## src/rtl/alu_issue_wb.sv

```systemverilog
// Issue/writeback stage around a two-edge registered 32-bit ALU.
// One instruction in flight: IDLE accepts, EX1/EX2 hold the ALU operands
// while the ALU samples them twice, WB commits result and status.
//
// Handshake: an instruction transfers on a rising edge where in_valid and
// in_ready are both high; in_ready is high only in IDLE, and in_* are
// sampled only at the transfer edge. out_valid and err are one-cycle pulses.
module alu_issue_wb #(
    parameter int REG_COUNT = 8,
    parameter int ADDR_W    = 3
) (
    input  logic              clk,
    input  logic              rst_n,
    input  logic              in_valid,
    output logic              in_ready,
    input  logic [3:0]        in_op,
    input  logic [ADDR_W-1:0] in_rd,
    input  logic [ADDR_W-1:0] in_rs1,
    input  logic [ADDR_W-1:0] in_rs2,
    input  logic              in_imm_en,
    input  logic [31:0]       in_imm,
    output logic [31:0]       alu_a,
    output logic [31:0]       alu_b,
    output logic [3:0]        alu_op,
    input  logic [31:0]       alu_result,
    input  logic [4:0]        alu_status,
    output logic              out_valid,
    output logic [ADDR_W-1:0] out_rd,
    output logic [31:0]       out_data,
    output logic [4:0]        flags,
    output logic              err,
    input  logic [ADDR_W-1:0] dbg_addr,
    output logic [31:0]       dbg_data,
    output logic [1:0]        dbg_state
);

    typedef enum logic [1:0] {
        IDLE = 2'd0,
        EX1  = 2'd1,
        EX2  = 2'd2,
        WB   = 2'd3
    } state_t;

    state_t              state_q;
    logic [31:0]         regs_q [REG_COUNT];
    logic [31:0]         alu_a_q;
    logic [31:0]         alu_b_q;
    logic [3:0]          alu_op_q;
    logic [ADDR_W-1:0]   rd_q;
    logic                out_valid_q;
    logic [ADDR_W-1:0]   out_rd_q;
    logic [31:0]         out_data_q;
    logic [4:0]          flags_q;
    logic                err_q;

    logic [31:0]         rs1_val;
    logic [31:0]         rs2_val;
    logic                op_legal;

    // Opcodes the ALU implements; anything else is rejected with err.
    always_comb begin
        case (in_op)
            4'b0000, 4'b1000, 4'b0111, 4'b0110,
            4'b0100, 4'b0101, 4'b0011: op_legal = 1'b1;
            default:                   op_legal = 1'b0;
        endcase
    end

    // Register-file read ports; r0 is hardwired to zero.
    always_comb begin
        rs1_val  = (in_rs1 == '0)   ? 32'd0 : regs_q[in_rs1];
        rs2_val  = (in_rs2 == '0)   ? 32'd0 : regs_q[in_rs2];
        dbg_data = (dbg_addr == '0) ? 32'd0 : regs_q[dbg_addr];
    end

    // Issue/writeback FSM with register file and registered outputs.
    always_ff @(posedge clk) begin
        if (!rst_n) begin
            state_q     <= IDLE;
            for (int i = 0; i < REG_COUNT; i++) regs_q[i] <= 32'd0;
            alu_a_q     <= 32'd0;
            alu_b_q     <= 32'd0;
            alu_op_q    <= 4'b0000;
            rd_q        <= '0;
            out_valid_q <= 1'b0;
            out_rd_q    <= '0;
            out_data_q  <= 32'd0;
            flags_q     <= 5'd0;
            err_q       <= 1'b0;
        end else begin
            out_valid_q <= 1'b0;
            err_q       <= 1'b0;
            case (state_q)
                IDLE: begin
                    if (in_valid) begin
                        if (op_legal) begin
                            alu_a_q  <= rs1_val;
                            alu_b_q  <= in_imm_en ? in_imm : rs2_val;
                            alu_op_q <= in_op;
                            rd_q     <= in_rd;
                            state_q  <= EX1;
                        end else begin
                            err_q <= 1'b1;
                        end
                    end
                end
                EX1: state_q <= EX2;
                EX2: state_q <= WB;
                WB: begin
                    if (rd_q != '0) regs_q[rd_q] <= alu_result;
                    flags_q     <= alu_status;
                    out_valid_q <= 1'b1;
                    out_rd_q    <= rd_q;
                    out_data_q  <= alu_result;
                    state_q     <= IDLE;
                end
                default: state_q <= IDLE;
            endcase
        end
    end

    assign in_ready  = (state_q == IDLE);
    assign alu_a     = alu_a_q;
    assign alu_b     = alu_b_q;
    assign alu_op    = alu_op_q;
    assign out_valid = out_valid_q;
    assign out_rd    = out_rd_q;
    assign out_data  = out_data_q;
    assign flags     = flags_q;
    assign err       = err_q;
    assign dbg_state = state_q;

endmodule

```

## config.mk

```make
export PLATFORM = ihp-sg13g2
export DESIGN_NAME = alu_issue_wb
export DESIGN_NICKNAME = d
export VERILOG_FILES = /design/src/rtl/alu_issue_wb.sv
export SDC_FILE = /design/constraint.sdc
export NUM_CORES = 1
export LEC_CHECK = 0
export CAP_MARGIN = 20
export CORE_UTILIZATION = 68
export DETAILED_ROUTE_END_ITERATION = 12
export DONT_BUFFER_PORTS = 1
export GPL_ROUTABILITY_DRIVEN = 1
export PLACE_DENSITY_LB_ADDON = 0.25
export SYNTH_ARGS = -nofsm -noshare
export SYNTH_HDL_FRONTEND = slang
export SYNTH_SLANG_ARGS = --single-unit
```

## constraint.sdc

```tcl
create_clock -name clk -period 1.6 [get_ports clk]
set_input_delay 0.08 -clock clk [delete_from_list [all_inputs] [get_ports clk]]
set_output_delay 0.08 -clock clk [all_outputs]
set_load 0.01 [all_outputs]
```

## ihp-sg13g2_excerpts/config.mk

```make
# Excerpt of ihp-sg13g2/config.mk
# The design's config.mk overrides what is set with ?=.
export DONT_USE_CELLS += \
sg13g2_lgcp_1 \
sg13g2_sighold \
sg13g2_slgcp_1 \
sg13g2_dfrbp_2
export IO_PLACER_V ?= Metal2
export IO_PLACER_H ?= Metal3
export MIN_ROUTING_LAYER    ?= Metal2
export MAX_ROUTING_LAYER    ?= Metal5
```

## ihp-sg13g2_excerpts/tech.lef

```lef
# Excerpt of ihp-sg13g2/lef/sg13g2_tech.lef
LAYER Metal2
  TYPE ROUTING ;
  DIRECTION VERTICAL ;
  PITCH 0.48 ;
  WIDTH 0.20 ;
END Metal2
LAYER Metal3
  TYPE ROUTING ;
  DIRECTION HORIZONTAL ;
  PITCH 0.42 ;
  WIDTH 0.20 ;
END Metal3
LAYER Metal4
  TYPE ROUTING ;
  DIRECTION VERTICAL ;
  PITCH 0.48 ;
  WIDTH 0.20 ;
END Metal4
LAYER Metal5
  TYPE ROUTING ;
  DIRECTION HORIZONTAL ;
  PITCH 0.42 ;
  WIDTH 0.20 ;
END Metal5
# Excerpt of ihp-sg13g2/lef/sg13g2_stdcell.lef
SITE CoreSite
  CLASS CORE ;
  SIZE 0.48 BY 3.78 ;
END CoreSite
```

## ihp-sg13g2_excerpts/setRC.tcl

```tcl
# Excerpt of ihp-sg13g2/setRC.tcl
# kohm/um and pF/um, for estimates until the routed wires are extracted.
set_layer_rc -layer Metal2 -resistance 2.53519E-03 -capacitance 1.69121E-04
set_layer_rc -layer Metal3 -resistance 1.54329E-03 -capacitance 1.82832E-04
set_layer_rc -layer Metal4 -resistance 6.31424E-04 -capacitance 1.66454E-04
set_layer_rc -layer Metal5 -resistance 6.84051E-04 -capacitance 8.57431E-05
set_wire_rc -signal -resistance 2.07259E-03 -capacitance 1.73072E-04
set_wire_rc -clock -resistance 2.48603E-03 -capacitance 1.44812E-04
```

## ihp-sg13g2_excerpts/cells.lib

```liberty
/* Parts of the Liberty data used for synthesis and timing (excerpt, values as in the source).
   Cells: for some kinds of gate, the type with the most total area after synthesis of the first
   run. It also covers part of the worst setup path after layout of the first run. Some of that
   path's arcs have their delay table, with only the index points near the path's slews and loads.
   Other cells, attributes and tables are omitted. */
/* ihp-sg13g2/lib/sg13g2_stdcell_typ_1p20V_25C.lib */
library (sg13g2_stdcell_typ_1p20V_25C) {
  delay_model : table_lookup;
  capacitive_load_unit (1,pf);
  leakage_power_unit : "1pW";
  time_unit : "1ns";
  voltage_unit : "1V";
  nom_temperature : 25;
  nom_voltage : 1.2;
  operating_conditions (sg13g2_stdcell_typ_1p20V_25C) {
    process : 1;
    temperature : 25;
    voltage : 1.2;
  }
  lu_table_template (TIMING_DELAY_7x7ds1) {
    variable_1 : input_net_transition;
    variable_2 : total_output_net_capacitance;
  }
  cell (sg13g2_a21oi_1) {
    area : 9.072;
    pin (Y) {
      direction : "output";
      function : "!((A1*A2)+B1)";
      max_capacitance : 0.3;
      timing () {
        related_pin : "A2";
        timing_sense : negative_unate;
        timing_type : combinational;
        cell_rise (TIMING_DELAY_7x7ds1) {
          index_1 ("0.0186, 0.0966");
          index_2 ("0.001, 0.0234, 0.039");
          values ( \
            "0.0549455, 0.186451, 0.276798", \
            "0.0831245, 0.219637, 0.310125" \
          );
        }
      }
    }
    pin (A1) {
      direction : "input";
      capacitance : 0.00301392;
    }
    pin (A2) {
      direction : "input";
      capacitance : 0.00304949;
    }
    pin (B1) {
      direction : "input";
      capacitance : 0.00287829;
    }
  }
  cell (sg13g2_dfrbpq_1) {
    area : 48.9888;
    cell_leakage_power : 510.516;
    pin (Q) {
      direction : "output";
      function : "IQ";
      max_capacitance : 0.3;
      timing () {
        related_pin : "CLK";
        timing_sense : non_unate;
        timing_type : rising_edge;
        cell_rise (TIMING_DELAY_7x7ds1) {
          index_1 ("0.0186, 0.0966, 0.174");
          index_2 ("0.001, 0.0234");
          values ( \
            "0.156312, 0.221556", \
            "0.193883, 0.259702", \
            "0.219552, 0.28525" \
          );
        }
      }
    }
    pin (CLK) {
      direction : "input";
      capacitance : 0.00276968;
    }
    pin (D) {
      direction : "input";
      capacitance : 0.00141962;
    }
    pin (RESET_B) {
      direction : "input";
      capacitance : 0.00508666;
    }
    ff (IQ,IQN) {
      clear : "RESET_B'";
      clocked_on : "CLK";
      next_state : "D";
    }
  }
  cell (sg13g2_dlygate4sd3_1) {
    area : 16.3296;
    pin (X) {
      direction : "output";
      function : "A";
      max_capacitance : 0.3;
      timing () {
        related_pin : "A";
        timing_sense : positive_unate;
        timing_type : combinational;
        cell_fall (TIMING_DELAY_7x7ds1) {
          index_1 ("0.0966, 0.174");
          index_2 ("0.001, 0.0234");
          values ( \
            "0.402075, 0.480173", \
            "0.438218, 0.516379" \
          );
        }
      }
    }
    pin (A) {
      direction : "input";
      capacitance : 0.00150175;
    }
  }
  cell (sg13g2_mux2_1) {
    area : 18.144;
    cell_leakage_power : 246.339;
    pin (X) {
      direction : "output";
      function : "(!S*A0)+(S*A1)";
      max_capacitance : 0.3;
    }
    pin (A0) {
      direction : "input";
      capacitance : 0.00278055;
    }
    pin (A1) {
      direction : "input";
      capacitance : 0.00288461;
    }
    pin (S) {
      direction : "input";
      capacitance : 0.00505031;
    }
  }
  cell (sg13g2_nand2_1) {
    area : 7.2576;
    cell_leakage_power : 81.2456;
    pin (Y) {
      direction : "output";
      function : "!(A*B)";
      max_capacitance : 0.3;
    }
    pin (A) {
      direction : "input";
      capacitance : 0.00288593;
    }
    pin (B) {
      direction : "input";
      capacitance : 0.00297812;
    }
  }
  cell (sg13g2_nor4_1) {
    area : 10.8864;
    pin (Y) {
      direction : "output";
      function : "!(A+B+C+D)";
      max_capacitance : 0.3;
      timing () {
        related_pin : "B";
        timing_sense : negative_unate;
        timing_type : combinational;
        cell_rise (TIMING_DELAY_7x7ds1) {
          index_1 ("0.0186, 0.0966");
          index_2 ("0.0234, 0.039");
          values ( \
            "0.377816, 0.561058", \
            "0.404107, 0.587948" \
          );
        }
      }
    }
    pin (A) {
      direction : "input";
      capacitance : 0.00298675;
    }
    pin (B) {
      direction : "input";
      capacitance : 0.003003;
    }
    pin (C) {
      direction : "input";
      capacitance : 0.00297233;
    }
    pin (D) {
      direction : "input";
      capacitance : 0.00283259;
    }
  }
  cell (sg13g2_o21ai_1) {
    area : 9.072;
    cell_leakage_power : 126.64;
    pin (Y) {
      direction : "output";
      function : "!((A1+A2)*B1)";
      max_capacitance : 0.3;
    }
    pin (A1) {
      direction : "input";
      capacitance : 0.00337155;
    }
    pin (A2) {
      direction : "input";
      capacitance : 0.0033406;
    }
    pin (B1) {
      direction : "input";
      capacitance : 0.00320963;
    }
  }
}
```

; ---- Use of the excerpt's cells after synthesis of the first run
[synth_cell_usage]
columns = lib_cell, count, total_area_um2
row1 = dfrbpq_1, 339, 16607.2
row2 = mux2_1, 229, 4155.0
row3 = nand2_1, 328, 2380.5
row4 = o21ai_1, 261, 2367.8
row5 = a21oi_1, 97, 880.0
row6 = nor4_1, 33, 359.3
row7 = types not in the excerpt (22), 794, 9107.9
row8 = total, 2081, 35857.6

; ---- Cell delays on the worst setup path of the routed design of the first run
; Loads are pin plus wire capacitance. Wire resistance can move a delay away from a plain table lookup.
[layout_path_start]
path_kind = reg-to-reg
launch_clock_arrival_ns = 0.3153
[layout_arcs]
columns = lib_cell, pins, edges, wire_delay_in_ns, input_slew_ns, load_pF, cell_delay_ns, t_out_ns
row1 = dfrbpq_1, CLK to Q, rise to rise, 0.0000, 0.0252, 0.0199, 0.2144, 0.5297
row2 = mux2_1, A1 to X, rise to rise, 0.0002, 0.0881, 0.0040, 0.1133, 0.6432
row3 = a221oi_1, B1 to Y, rise to fall, 0.0000, 0.0374, 0.0053, 0.0719, 0.7152
row4 = nor4_1, B to Y, fall to rise, 0.0000, 0.0952, 0.0248, 0.4197, 1.1349
row5 = a21oi_1, B1 to Y, rise to fall, 0.0008, 0.4547, 0.0054, 0.1096, 1.2454
row6 = dlygate4sd3_1, A to X, fall to fall, 0.0001, 0.1067, 0.0038, 0.4164, 1.6618
row7 = a21oi_1, A2 to Y, fall to rise, 0.0000, 0.0390, 0.0031, 0.0747, 1.7365
[layout_capture]
arrival_ns = 1.7365
required_ns = 1.7938
path_slack_ns = 0.0573

==> results of run 1 <==
repair_timing:
action	4_1_cts	5_1_grt
endpoints found under the setup margin	1	67
pin swaps	1	1
hold buffers	109	0
setup buffers	2	1
endpoints found under the hold margin	303	0
gates resized for setup	0	5
per-stage QoR:
step / util [%] / instances / power (mW)
floorplan: - / 2419 / 12.75
global placement: 71.02 / 2354 / 12.66
detailed placement: 71.02 / 2354 / 12.68
CTS: 79.20 / 2523 / 20.22
global route: 79.41 / 2533 / 20.67
finish: 79.41 / 2533 / 20.28
where the power goes:
group	switching [mW]	internal [mW]
Sequential	0.113	11.7
Clock	2.54	4.84
Combinational	0.568	0.543
Total	3.22	17.1
cell families after synthesis:
family	Yosys count
flip-flops	339
buffers and inverters	338
AO/OA/AOI/OAI	525
other	1
AND/OR/NAND/NOR	616
multiplexers	262
sequential cells by signal, indices dropped and copies added, names as in the netlist:
name	flops
out_data	32
alu_a	32
flags	5
rd_q	3
out_rd	3
err	1
out_valid	1
regs_q	224
alu_op	4
alu_b	32
dbg_state	2
Yosys cell counts (all sizes together):
library cell / n / area (µm²)
nand2b: 3 / 27.22
nand3: 66 / 598.8
nor3: 34 / 323.0
dfrbpq: 339 / 16610
a221oi: 61 / 885.4
or2: 1 / 9.072
mux4: 33 / 1257
nor2b: 7 / 63.50
or3: 2 / 25.40
and2: 9 / 81.65
buf: 235 / 2970
nand2: 328 / 2380
inv: 103 / 560.6
nor2: 100 / 729.4
and3: 33 / 419.1
nor4: 33 / 359.3
mux2: 229 / 4155
o21ai: 261 / 2368
a21oi: 97 / 880.0
a22oi: 106 / 1150
tiehi: 1 / 7.258
final cells by class:
cell class	instances	area, µm²	share of cell area [%]
inverters	103	560.7	1.360
clock buffers	58	2435	5.905
multi-input cells	1403	15730	38.14
repair buffers	291	3446	8.355
flip-flops and latches	339	16610	40.28
tie cells	339	2460	5.966
layout by cell type (no fill, tap or decap), types with 2 or more instances in the layout:
| cell type | synthesis | routed |
|---|---|---|
| tiehi | 1 | 339 |
| dfrbpq_1 | 339 | 338 |
| nand2_1 | 328 | 328 |
| o21ai_1 | 261 | 261 |
| mux2_1 | 229 | 229 |
| buf_1 | 103 | 128 |
| dlygate4sd3_1 | 0 | 109 |
| a22oi_1 | 106 | 106 |
| inv_1 | 103 | 103 |
| nor2_1 | 99 | 99 |
| a21oi_1 | 97 | 97 |
| nand3_1 | 66 | 66 |
| a221oi_1 | 61 | 61 |
| buf_16 | 1 | 49 |
| mux4_1 | 33 | 33 |
| and3_1 | 32 | 32 |
| nor3_1 | 32 | 32 |
| nor4_1 | 33 | 32 |
| buf_2 | 46 | 32 |
| buf_8 | 58 | 23 |
| and2_1 | 9 | 9 |
| buf_4 | 27 | 8 |
| nor2b_1 | 7 | 7 |
| nand2b_1 | 3 | 3 |
| or3_1 | 2 | 2 |
| nor3_2 | 2 | 2 |
layer usage:
metal | routed length, µm | global-route usage, %
Metal2 | 41770 | 39.12
Metal3 | 35790 | 23.42
Metal4 | 8067 | 1.853
Metal5 | 125 | 0
worst max path at each step:
stage | slack (ns) | depth (start not counted) | to | from
CTS | 0.009 | 3 | regs_q[6][1] | rst_n
floorplan | 0.53 | 8 | regs_q[7][23] | dbg_state[0]
detailed placement | 0.07 | 8 | regs_q[1][29] | dbg_state[1]
global route | 0.003 | 8 | regs_q[3][10] | dbg_state[1]
finish | 0.06 | 6 | alu_b[15] | regs_q[5][15]
global placement | 0.16 | 8 | regs_q[1][26] | dbg_state[1]
worst max-delay path, cell delays in order (launching register included):
cell and delay (ns):
dfrbpq_1 0.21, mux2_1 0.11, a221oi_1 0.07, nor4_1 0.42, a21oi_1 0.11, dlygate4sd3_1 0.42, a21oi_1 0.07
==> results.sh, run 1 <==
export IMPL_reg2reg_to="alu_b[15]"
export IMPL_wl_mm=85.76
export IMPL_grt_pass1_vias=16841
export IMPL_clkTransAtPathRegs_ns=0.03
export IMPL_dpl_hpwl_mm=56.69
export IMPL_drt_iter0_markers=1771
export IMPL_synth_comb_area_leader="multiplexers"
export IMPL_hold_end="alu_b[31]"
export IMPL_placed_area_um2=36880
export IMPL_grt_pass1_wl_mm=128.2
export IMPL_antenna_found_initial=0
export IMPL_synth_warnings=1
export IMPL_maxCapViolations=0
export IMPL_leakage_nw=962.8
export IMPL_antennaDiodeCount=0
export IMPL_insertion_delay_ns=0.32
export IMPL_portBuffers=0
export IMPL_cp_end_kind="register"
export IMPL_fmax_mhz=648.2
export IMPL_routed_via_density=6.876
export IMPL_fanout_violations=0
export IMPL_coreArea_um2=51930
export IMPL_dieArea_um2=70040
export IMPL_initial_utilization_pct=69.06
export IMPL_arrival_ns=1.74
export IMPL_fp_dieW_um=264.6
export IMPL_rr_worst_depth=6
export IMPL_ir_drop_mv=50.06
export IMPL_muxShareOfSynthArea_pct=15.09
export IMPL_grt_max_degree=214
export IMPL_numCtsBuffers=52
export IMPL_worst_setup_path_start_kind="register"
export IMPL_yosysUniqueCellTypes=28
export IMPL_final_nets=2618
export IMPL_fin_skew_ns=0.008617
export IMPL_placementRows=60
export IMPL_wl_per_cell_um=33.86
export IMPL_firstDrtPassIters=5
export IMPL_whs_path_depth=2
export IMPL_track_usage_pct=15.67
export IMPL_cts_sinks=339
export IMPL_layout_min_cycle_time_ns=1.543
export IMPL_worst_hold_path_type="primary input to register"
export IMPL_rsz0062_at_grt="false"
export IMPL_n_tap_cell=0
export IMPL_place_ws_ns=0.07469
export IMPL_worst_slack_ns=0.05726
export IMPL_relSlewSlack_pct=81.34
export IMPL_ys_seq_elements=339
export IMPL_syn_area_um2=35860
export IMPL_critPathRequiredTime_ns=1.79
export IMPL_synth_simple_area_share_pct=13.99
export IMPL_ys_seq_area_share_pct=46.31
export IMPL_htreeDepth=3
export IMPL_die_h_um=264.6
export IMPL_cts_root_buf="buf_8"
export IMPL_criticalPathCategory="register to register"
export IMPL_setup_viol=0
export IMPL_vias=17416
export IMPL_outcome="finished with violations"
export IMPL_synth_cells=2081
export IMPL_final_area_um2=41240
export IMPL_hold_start="rst_n"
export IMPL_area_growth_synth_to_final_pct=14.99
export IMPL_syn_avg_cell_area_um2=17.23
export IMPL_io_pins=234
export IMPL_period_share_pct=96.42
export IMPL_violations="negative hold slack"
export IMPL_cts_tree="done"
export IMPL_synthXorXnorAreaFrac_pct=0
export IMPL_cp_max_fo=4
export IMPL_worstReg2RegStart="regs_q[5][15]"
export IMPL_reg2reg_slack_ns=0.06
export IMPL_globalplace_congestion=0.5058
export IMPL_hold_ws_ns=-0.07504
export IMPL_overflow=0
export IMPL_finalSetupTns_ns=0
export IMPL_fill_cells=1986
export IMPL_drv_slew=0
export IMPL_worstMarginPinSlew_ns=0.4678
export IMPL_cts_path_max_buffers=3
export IMPL_power_density_nw_per_um2=491.7
export IMPL_post_route_drc_count=0
export IMPL_drtAntennaViolNets=0
export IMPL_layout_drive_gt1_share_pct=4.659
export IMPL_final_hold_viol_count=68
export IMPL_synth_compound_area_share_pct=14.73
No activity file was read; power rests on OpenSTA's default activity.
==> run 2, diff against run 1 <==
CORE_ASPECT_RATIO = 1.25   (was not set)
==> run 2 against run 1 <==
  * The run still ends with negative hold slack unresolved
  * Critical path type unchanged
  * Hold slack lost 0.011 ns
  * Non-clock buffer count grew 29
  * Clock power grew 0.7%
  * Clock-buffer cell count is the same
  * Register-to-register slack gained 0.02 ns
  * Die area grew 0.14%
  * Combinational power grew 5%
  * Critical path depth is the same
  * Clock skew grew 0.0095 ns
  * Power grew 0.49%
==> results.sh, run 2 (synthesis gave the netlist of run 1 again) <==
export IMPL_crit_chain="mux2_1 -> a221oi_1 -> nor4_1 -> a21oi_1 -> dlygate4sd3_1 -> a21oi_1"
export IMPL_post_route_drc_count=0
export IMPL_worst_hold_path_type="primary input to register"
export IMPL_cp_max_fo=4
export IMPL_clkTransAtPathRegs_ns=0.03
export IMPL_layout_common_cells="339 x dfrbpq_1, 339 x tiehi, 328 x nand2_1, 261 x o21ai_1, 229 x mux2_1"
export IMPL_routed_via_density=7.077
export IMPL_io_pins=234
export IMPL_final_util_pct=80.32
export IMPL_insertion_delay_ns=0.34
export IMPL_n_tap_cell=0
export IMPL_violations="negative hold slack"
export IMPL_track_usage_pct=16.42
export IMPL_area_growth_synth_to_final_pct=16.26
export IMPL_die_h_um=291.8
export IMPL_overflow=0
export IMPL_worstReg2RegStart="regs_q[1][24]"
export IMPL_reg2reg_slack_ns=0.08
export IMPL_final_hold_viol_count=58
export IMPL_maxCapViolations=0
export IMPL_crit_path_end="alu_b[24]"
export IMPL_grt_max_degree=214
export IMPL_hold_start="rst_n"
export IMPL_outcome="finished with violations"
export IMPL_dr_wl_metal3_mm=33.79
export IMPL_crit_buf_inv=1
export IMPL_ir_drop_mv=11.35
export IMPL_startpoint="regs_q[1][24]"
export IMPL_routed_top_layer="Metal5"
export IMPL_largest_register="regs_q"
export IMPL_dieArea_um2=70140
export IMPL_arrival_ns=1.72
export IMPL_drt_iter0_markers=1955
export IMPL_multi_input_area_um2=15790
export IMPL_drv_slew=0
export IMPL_cts_root_buf="buf_8"
export IMPL_layout_min_cycle_time_ns=1.519
export IMPL_register_area_um2=16610
export IMPL_fill_cells=1920
export IMPL_htreeDepth=3
export IMPL_critPathSlowestCell="dlygate4sd3_1"
export IMPL_coreArea_um2=51910
export IMPL_grt_pass1_vias=16927
export IMPL_fmax_mhz=658.4
export IMPL_cts_tree="done"
export IMPL_criticalPathCategory="register to register"
export IMPL_cts_sinks=339
export IMPL_comb_power_share_pct=5.7
export IMPL_drtAntennaViolNets=0
export IMPL_stdcell_count=2562
export IMPL_wl_metal4_mm=11.66
export IMPL_numCtsBuffers=52
export IMPL_power_density_nw_per_um2=488.7
export IMPL_p_sw_share_pct=16.21
export IMPL_worst_setup_path_start_kind="register"
export IMPL_placed_cells=2379
export IMPL_wl_mm=90.59
export IMPL_critPathRequiredTime_ns=1.80
export IMPL_hold_ws_ns=-0.08577
export IMPL_cpPeakStageDelay_ns=0.43
export IMPL_layout_drive_gt1_share_pct=5.191
export IMPL_relSlewSlack_pct=83.98
export IMPL_cp_depth=6
export IMPL_wirelength_metal2_mm=44.96
export IMPL_design_power_total_mw=20.38
export IMPL_cp_common_cell="a21oi_1"
export IMPL_placementRows=67
export IMPL_vias=18130
export IMPL_fanout_violations=0
export IMPL_grt_pass1_wl_mm=132.2
export IMPL_antennaDiodeCount=0
export IMPL_finalSetupTns_ns=0
export IMPL_worstMarginPinSlew_ns=0.4017
export IMPL_globalplace_congestion=0.4977
export IMPL_firstDrtPassIters=5
export IMPL_portBuffers=0
export IMPL_setup_viol=0
export IMPL_largest_reg_flops=224
export IMPL_fin_skew_ns=0.01807
export IMPL_leakage_nw=944.7
export IMPL_dpl_hpwl_mm=60.93
export IMPL_rsz0062_at_grt="false"
export IMPL_whs_path_depth=2
export IMPL_cp_end_kind="register"
export IMPL_initial_utilization_pct=69.09
export IMPL_seqPwrFrac_pct=57.9
export IMPL_rr_worst_depth=6
export IMPL_cts_path_max_buffers=3
export IMPL_pwr_share_clk_pct=36.4
export IMPL_final_nets=2647
export IMPL_period_share_pct=94.93
export IMPL_p_int_mw=17.07
export IMPL_reg2reg_to="alu_b[24]"
export IMPL_net_switching_power_mw=3.303
export IMPL_fp_dieW_um=240.4
export IMPL_antenna_found_initial=0
export IMPL_wl_per_cell_um=35.36
export IMPL_critical_path_top_delay_family="buffers and inverters"
run 2: timing repair:
item | 4_1_cts | 5_1_grt
resized for setup | 0 | 8
hold endpoints to repair | 303 | 1
setup buffers | 0 | 2
endpoints found under the setup margin | 0 | 12
hold buffers | 112 | 1
run 2: per-stage QoR:
step | hold slack [ns] | worst slack, ns | area [µm²]
after global routing | 0.04768 | 0.01612 | 41690
after global placement | 0.1720 | 0.05967 | 37230
final | -0.08577 | 0.08107 | 41690
after CTS | 0.0008285 | 0.03000 | 41490
after detailed placement | 0.1837 | 0.03036 | 37230
after floorplan | 0.1696 | 0.5253 | 38310
run 2: layer usage:
metal   track usage [%]  vias up
Metal5                0        -
Metal3            21.41     1302
Metal4            3.622       29
Metal2            43.47     8544
Metal1                -     8255
run 2: worst min-delay path by stage:
stage	endpoint	slack, ns
3_5_place_dp	regs_q[4][26]	0.18
2_1_floorplan	err	0.17
5_1_grt	alu_b[4]	0.05
3_3_place_gp	err	0.17
6_report	alu_b[10]	-0.09
4_1_cts	alu_b[4]	0.0008
run 2: layout make-up:
cell class / count / share of cell area [%]
Tie cell: 339 / 5.901
Timing Repair Buffer: 320 / 9.200
Multi-Input combinational cell: 1403 / 37.88
Clock buffer: 58 / 5.840
Sequential cell: 339 / 39.83
Inverter: 103 / 1.345
run 2: power groups by stage:
stage	registers (mW)	clock network, mW	logic (mW)
6_report	11.8	7.43	1.16
5_1_grt	11.8	7.69	1.24
4_1_cts	11.8	7.35	1.09
3_5_place_dp	11.9	0	0.812
3_3_place_gp	11.9	0	0.791
2_1_floorplan	11.8	0	0.912
==> run 3, diff against run 2 <==
RECOVER_POWER = 50   (was not set)
==> run 3 against run 2 <==
  * The flow still finishes with violations (negative hold slack)
  * Clock power barely moved
  * Core utilization decreased by 0.18 points
  * Critical path depth increased by 1
  * Non-clock buffer count did not move
  * Die area unchanged
  * Critical endpoint is now alu_b[13]
  * Largest cell class unchanged
  * Largest power group unchanged
==> results.sh, run 3 (synthesis gave the netlist of run 1 again) <==
export IMPL_outcome="finished with violations"
export IMPL_violations="negative hold slack"
export IMPL_routed_via_density=7.093
export IMPL_cts_root_buf="buf_8"
export IMPL_grt_max_degree=214
export IMPL_fill_cells=1937
export IMPL_relSlewSlack_pct=84.16
export IMPL_coreArea_um2=51910
export IMPL_track_usage_pct=16.42
export IMPL_power_density_nw_per_um2=489.8
export IMPL_globalplace_congestion=0.4977
export IMPL_criticalPathCategory="register to register"
export IMPL_drtAntennaViolNets=0
export IMPL_leakage_nw=945.5
export IMPL_layout_common_cells="339 x dfrbpq_1, 339 x tiehi, 328 x nand2_1, 261 x o21ai_1, 229 x mux2_1"
export IMPL_arrival_ns=1.68
export IMPL_antennaDiodeCount=0
export IMPL_initial_utilization_pct=69.09
export IMPL_numCtsBuffers=52
export IMPL_vias=18172
export IMPL_overflow=0
export IMPL_dieArea_um2=70140
export IMPL_die_h_um=291.8
export IMPL_worst_hold_path_type="primary input to register"
export IMPL_insertion_delay_ns=0.33
export IMPL_firstDrtPassIters=6
export IMPL_cts_tree="done"
export IMPL_finalSetupTns_ns=0
export IMPL_fmax_mhz=655.2
export IMPL_fanout_violations=0
export IMPL_final_hold_viol_count=44
export IMPL_maxCapViolations=0
export IMPL_drt_iter0_markers=1883
export IMPL_layout_min_cycle_time_ns=1.526
export IMPL_setup_viol=0
export IMPL_placed_area_um2=37230
export IMPL_placed_cells=2379
export IMPL_hold_ws_ns=-0.08079
export IMPL_n_tap_cell=0
export IMPL_antenna_found_initial=0
export IMPL_rsz0062_at_grt="false"
export IMPL_layout_drive_gt1_share_pct=4.645
export IMPL_cts_path_max_buffers=3
export IMPL_final_nets=2647
export IMPL_portBuffers=0
export IMPL_grt_pass1_vias=16927
export IMPL_worstMarginPinSlew_ns=0.3971
export IMPL_grt_pass1_wl_mm=132.2
export IMPL_stdcell_count=2562
export IMPL_largest_reg_flops=224
export IMPL_ir_drop_mv=11.36
export IMPL_fp_dieW_um=240.4
export IMPL_clkTransAtPathRegs_ns=0.03
export IMPL_register_area_um2=16610
export IMPL_cts_sinks=339
export IMPL_cp_max_fo=4
export IMPL_final_area_um2=41600
export IMPL_fin_skew_ns=0.01672
export IMPL_wl_per_cell_um=35.41
export IMPL_placementRows=67
export IMPL_largest_register="regs_q"
export IMPL_htreeDepth=3
export IMPL_post_route_drc_count=0
export IMPL_multi_input_area_um2=15790
export IMPL_period_share_pct=95.39
export IMPL_worst_setup_path_start_kind="register"
export IMPL_wl_mm=90.72
export IMPL_critPathRequiredTime_ns=1.76
export IMPL_drv_slew=0
export IMPL_area_growth_synth_to_final_pct=16.00
export IMPL_cp_end_kind="register"
export IMPL_io_pins=234
export IMPL_dpl_hpwl_mm=60.93
run 3: cell types whose count changed in the layout (fill, tap and decap cells not counted):
cell / delta
buf_8: -4
nor3_2: -1
buf_4: -1
and3_2: -1
nor3_1: +1
and3_1: +1
buf_2: -7
buf_1: +12
run 3: per-layer routing:
layer   track usage, %  up-vias  part of all wire (%)  wire (µm)
Metal2           43.47     8612                    50      45220
Metal4           3.622       18                    13      11420
Metal1               -     8259                     -          -
Metal3           21.41     1283                    37      33950
Metal5               0        -                  0.14        129
run 3: layout make-up:
cell class | count | share of cell area, %
clock buffers | 58 | 5.853
inverters | 103 | 1.348
multi-input cells | 1403 | 37.95
flip-flops and latches | 339 | 39.92
tie cells | 339 | 5.914
repair buffers | 320 | 9.016
run 3: what timing repair did:
action	in CTS	in global routing
endpoints found under the setup margin	0	12
setup buffers	0	2
endpoints found under the hold margin	303	1
resized for setup	0	8
hold buffers	112	1
run 3: path summary, 6_finish.rpt:
kind,depth (start not counted),end,slack [ns],start
worst min-delay path,2,alu_b[10],-0.08,rst_n
worst min register to register,2,regs_q[2][16],0.32,regs_q[2][16]
worst max register to register,7,alu_b[13],0.07,regs_q[5][13]
worst max-delay path,7,alu_b[13],0.07,regs_q[5][13]
run 3: worst max-delay path, cell delays in order, from the launching register on:
cell	delay, ns
dfrbpq_1	0.22
mux2_1	0.12
a221oi_1	0.10
nor4_1	0.17
buf_1	0.14
a21oi_1	0.05
dlygate4sd3_1	0.38
a21oi_1	0.17
run 3: where the power goes:
part           total, mW  internal, mW  switching [mW]
clock network       7.43          4.84            2.59
registers           11.8          11.7           0.125
logic               1.15         0.563           0.589
run 3: metrics by stage:
stage,util [%],power [mW],setup WS [ns]
global placement,71.72,12.68,0.05967
detailed placement,71.72,12.70,0.03036
CTS,79.94,20.24,0.03000
global route,80.14,20.74,0.01368
finish,80.14,20.38,0.07379
floorplan,-,12.75,0.5253
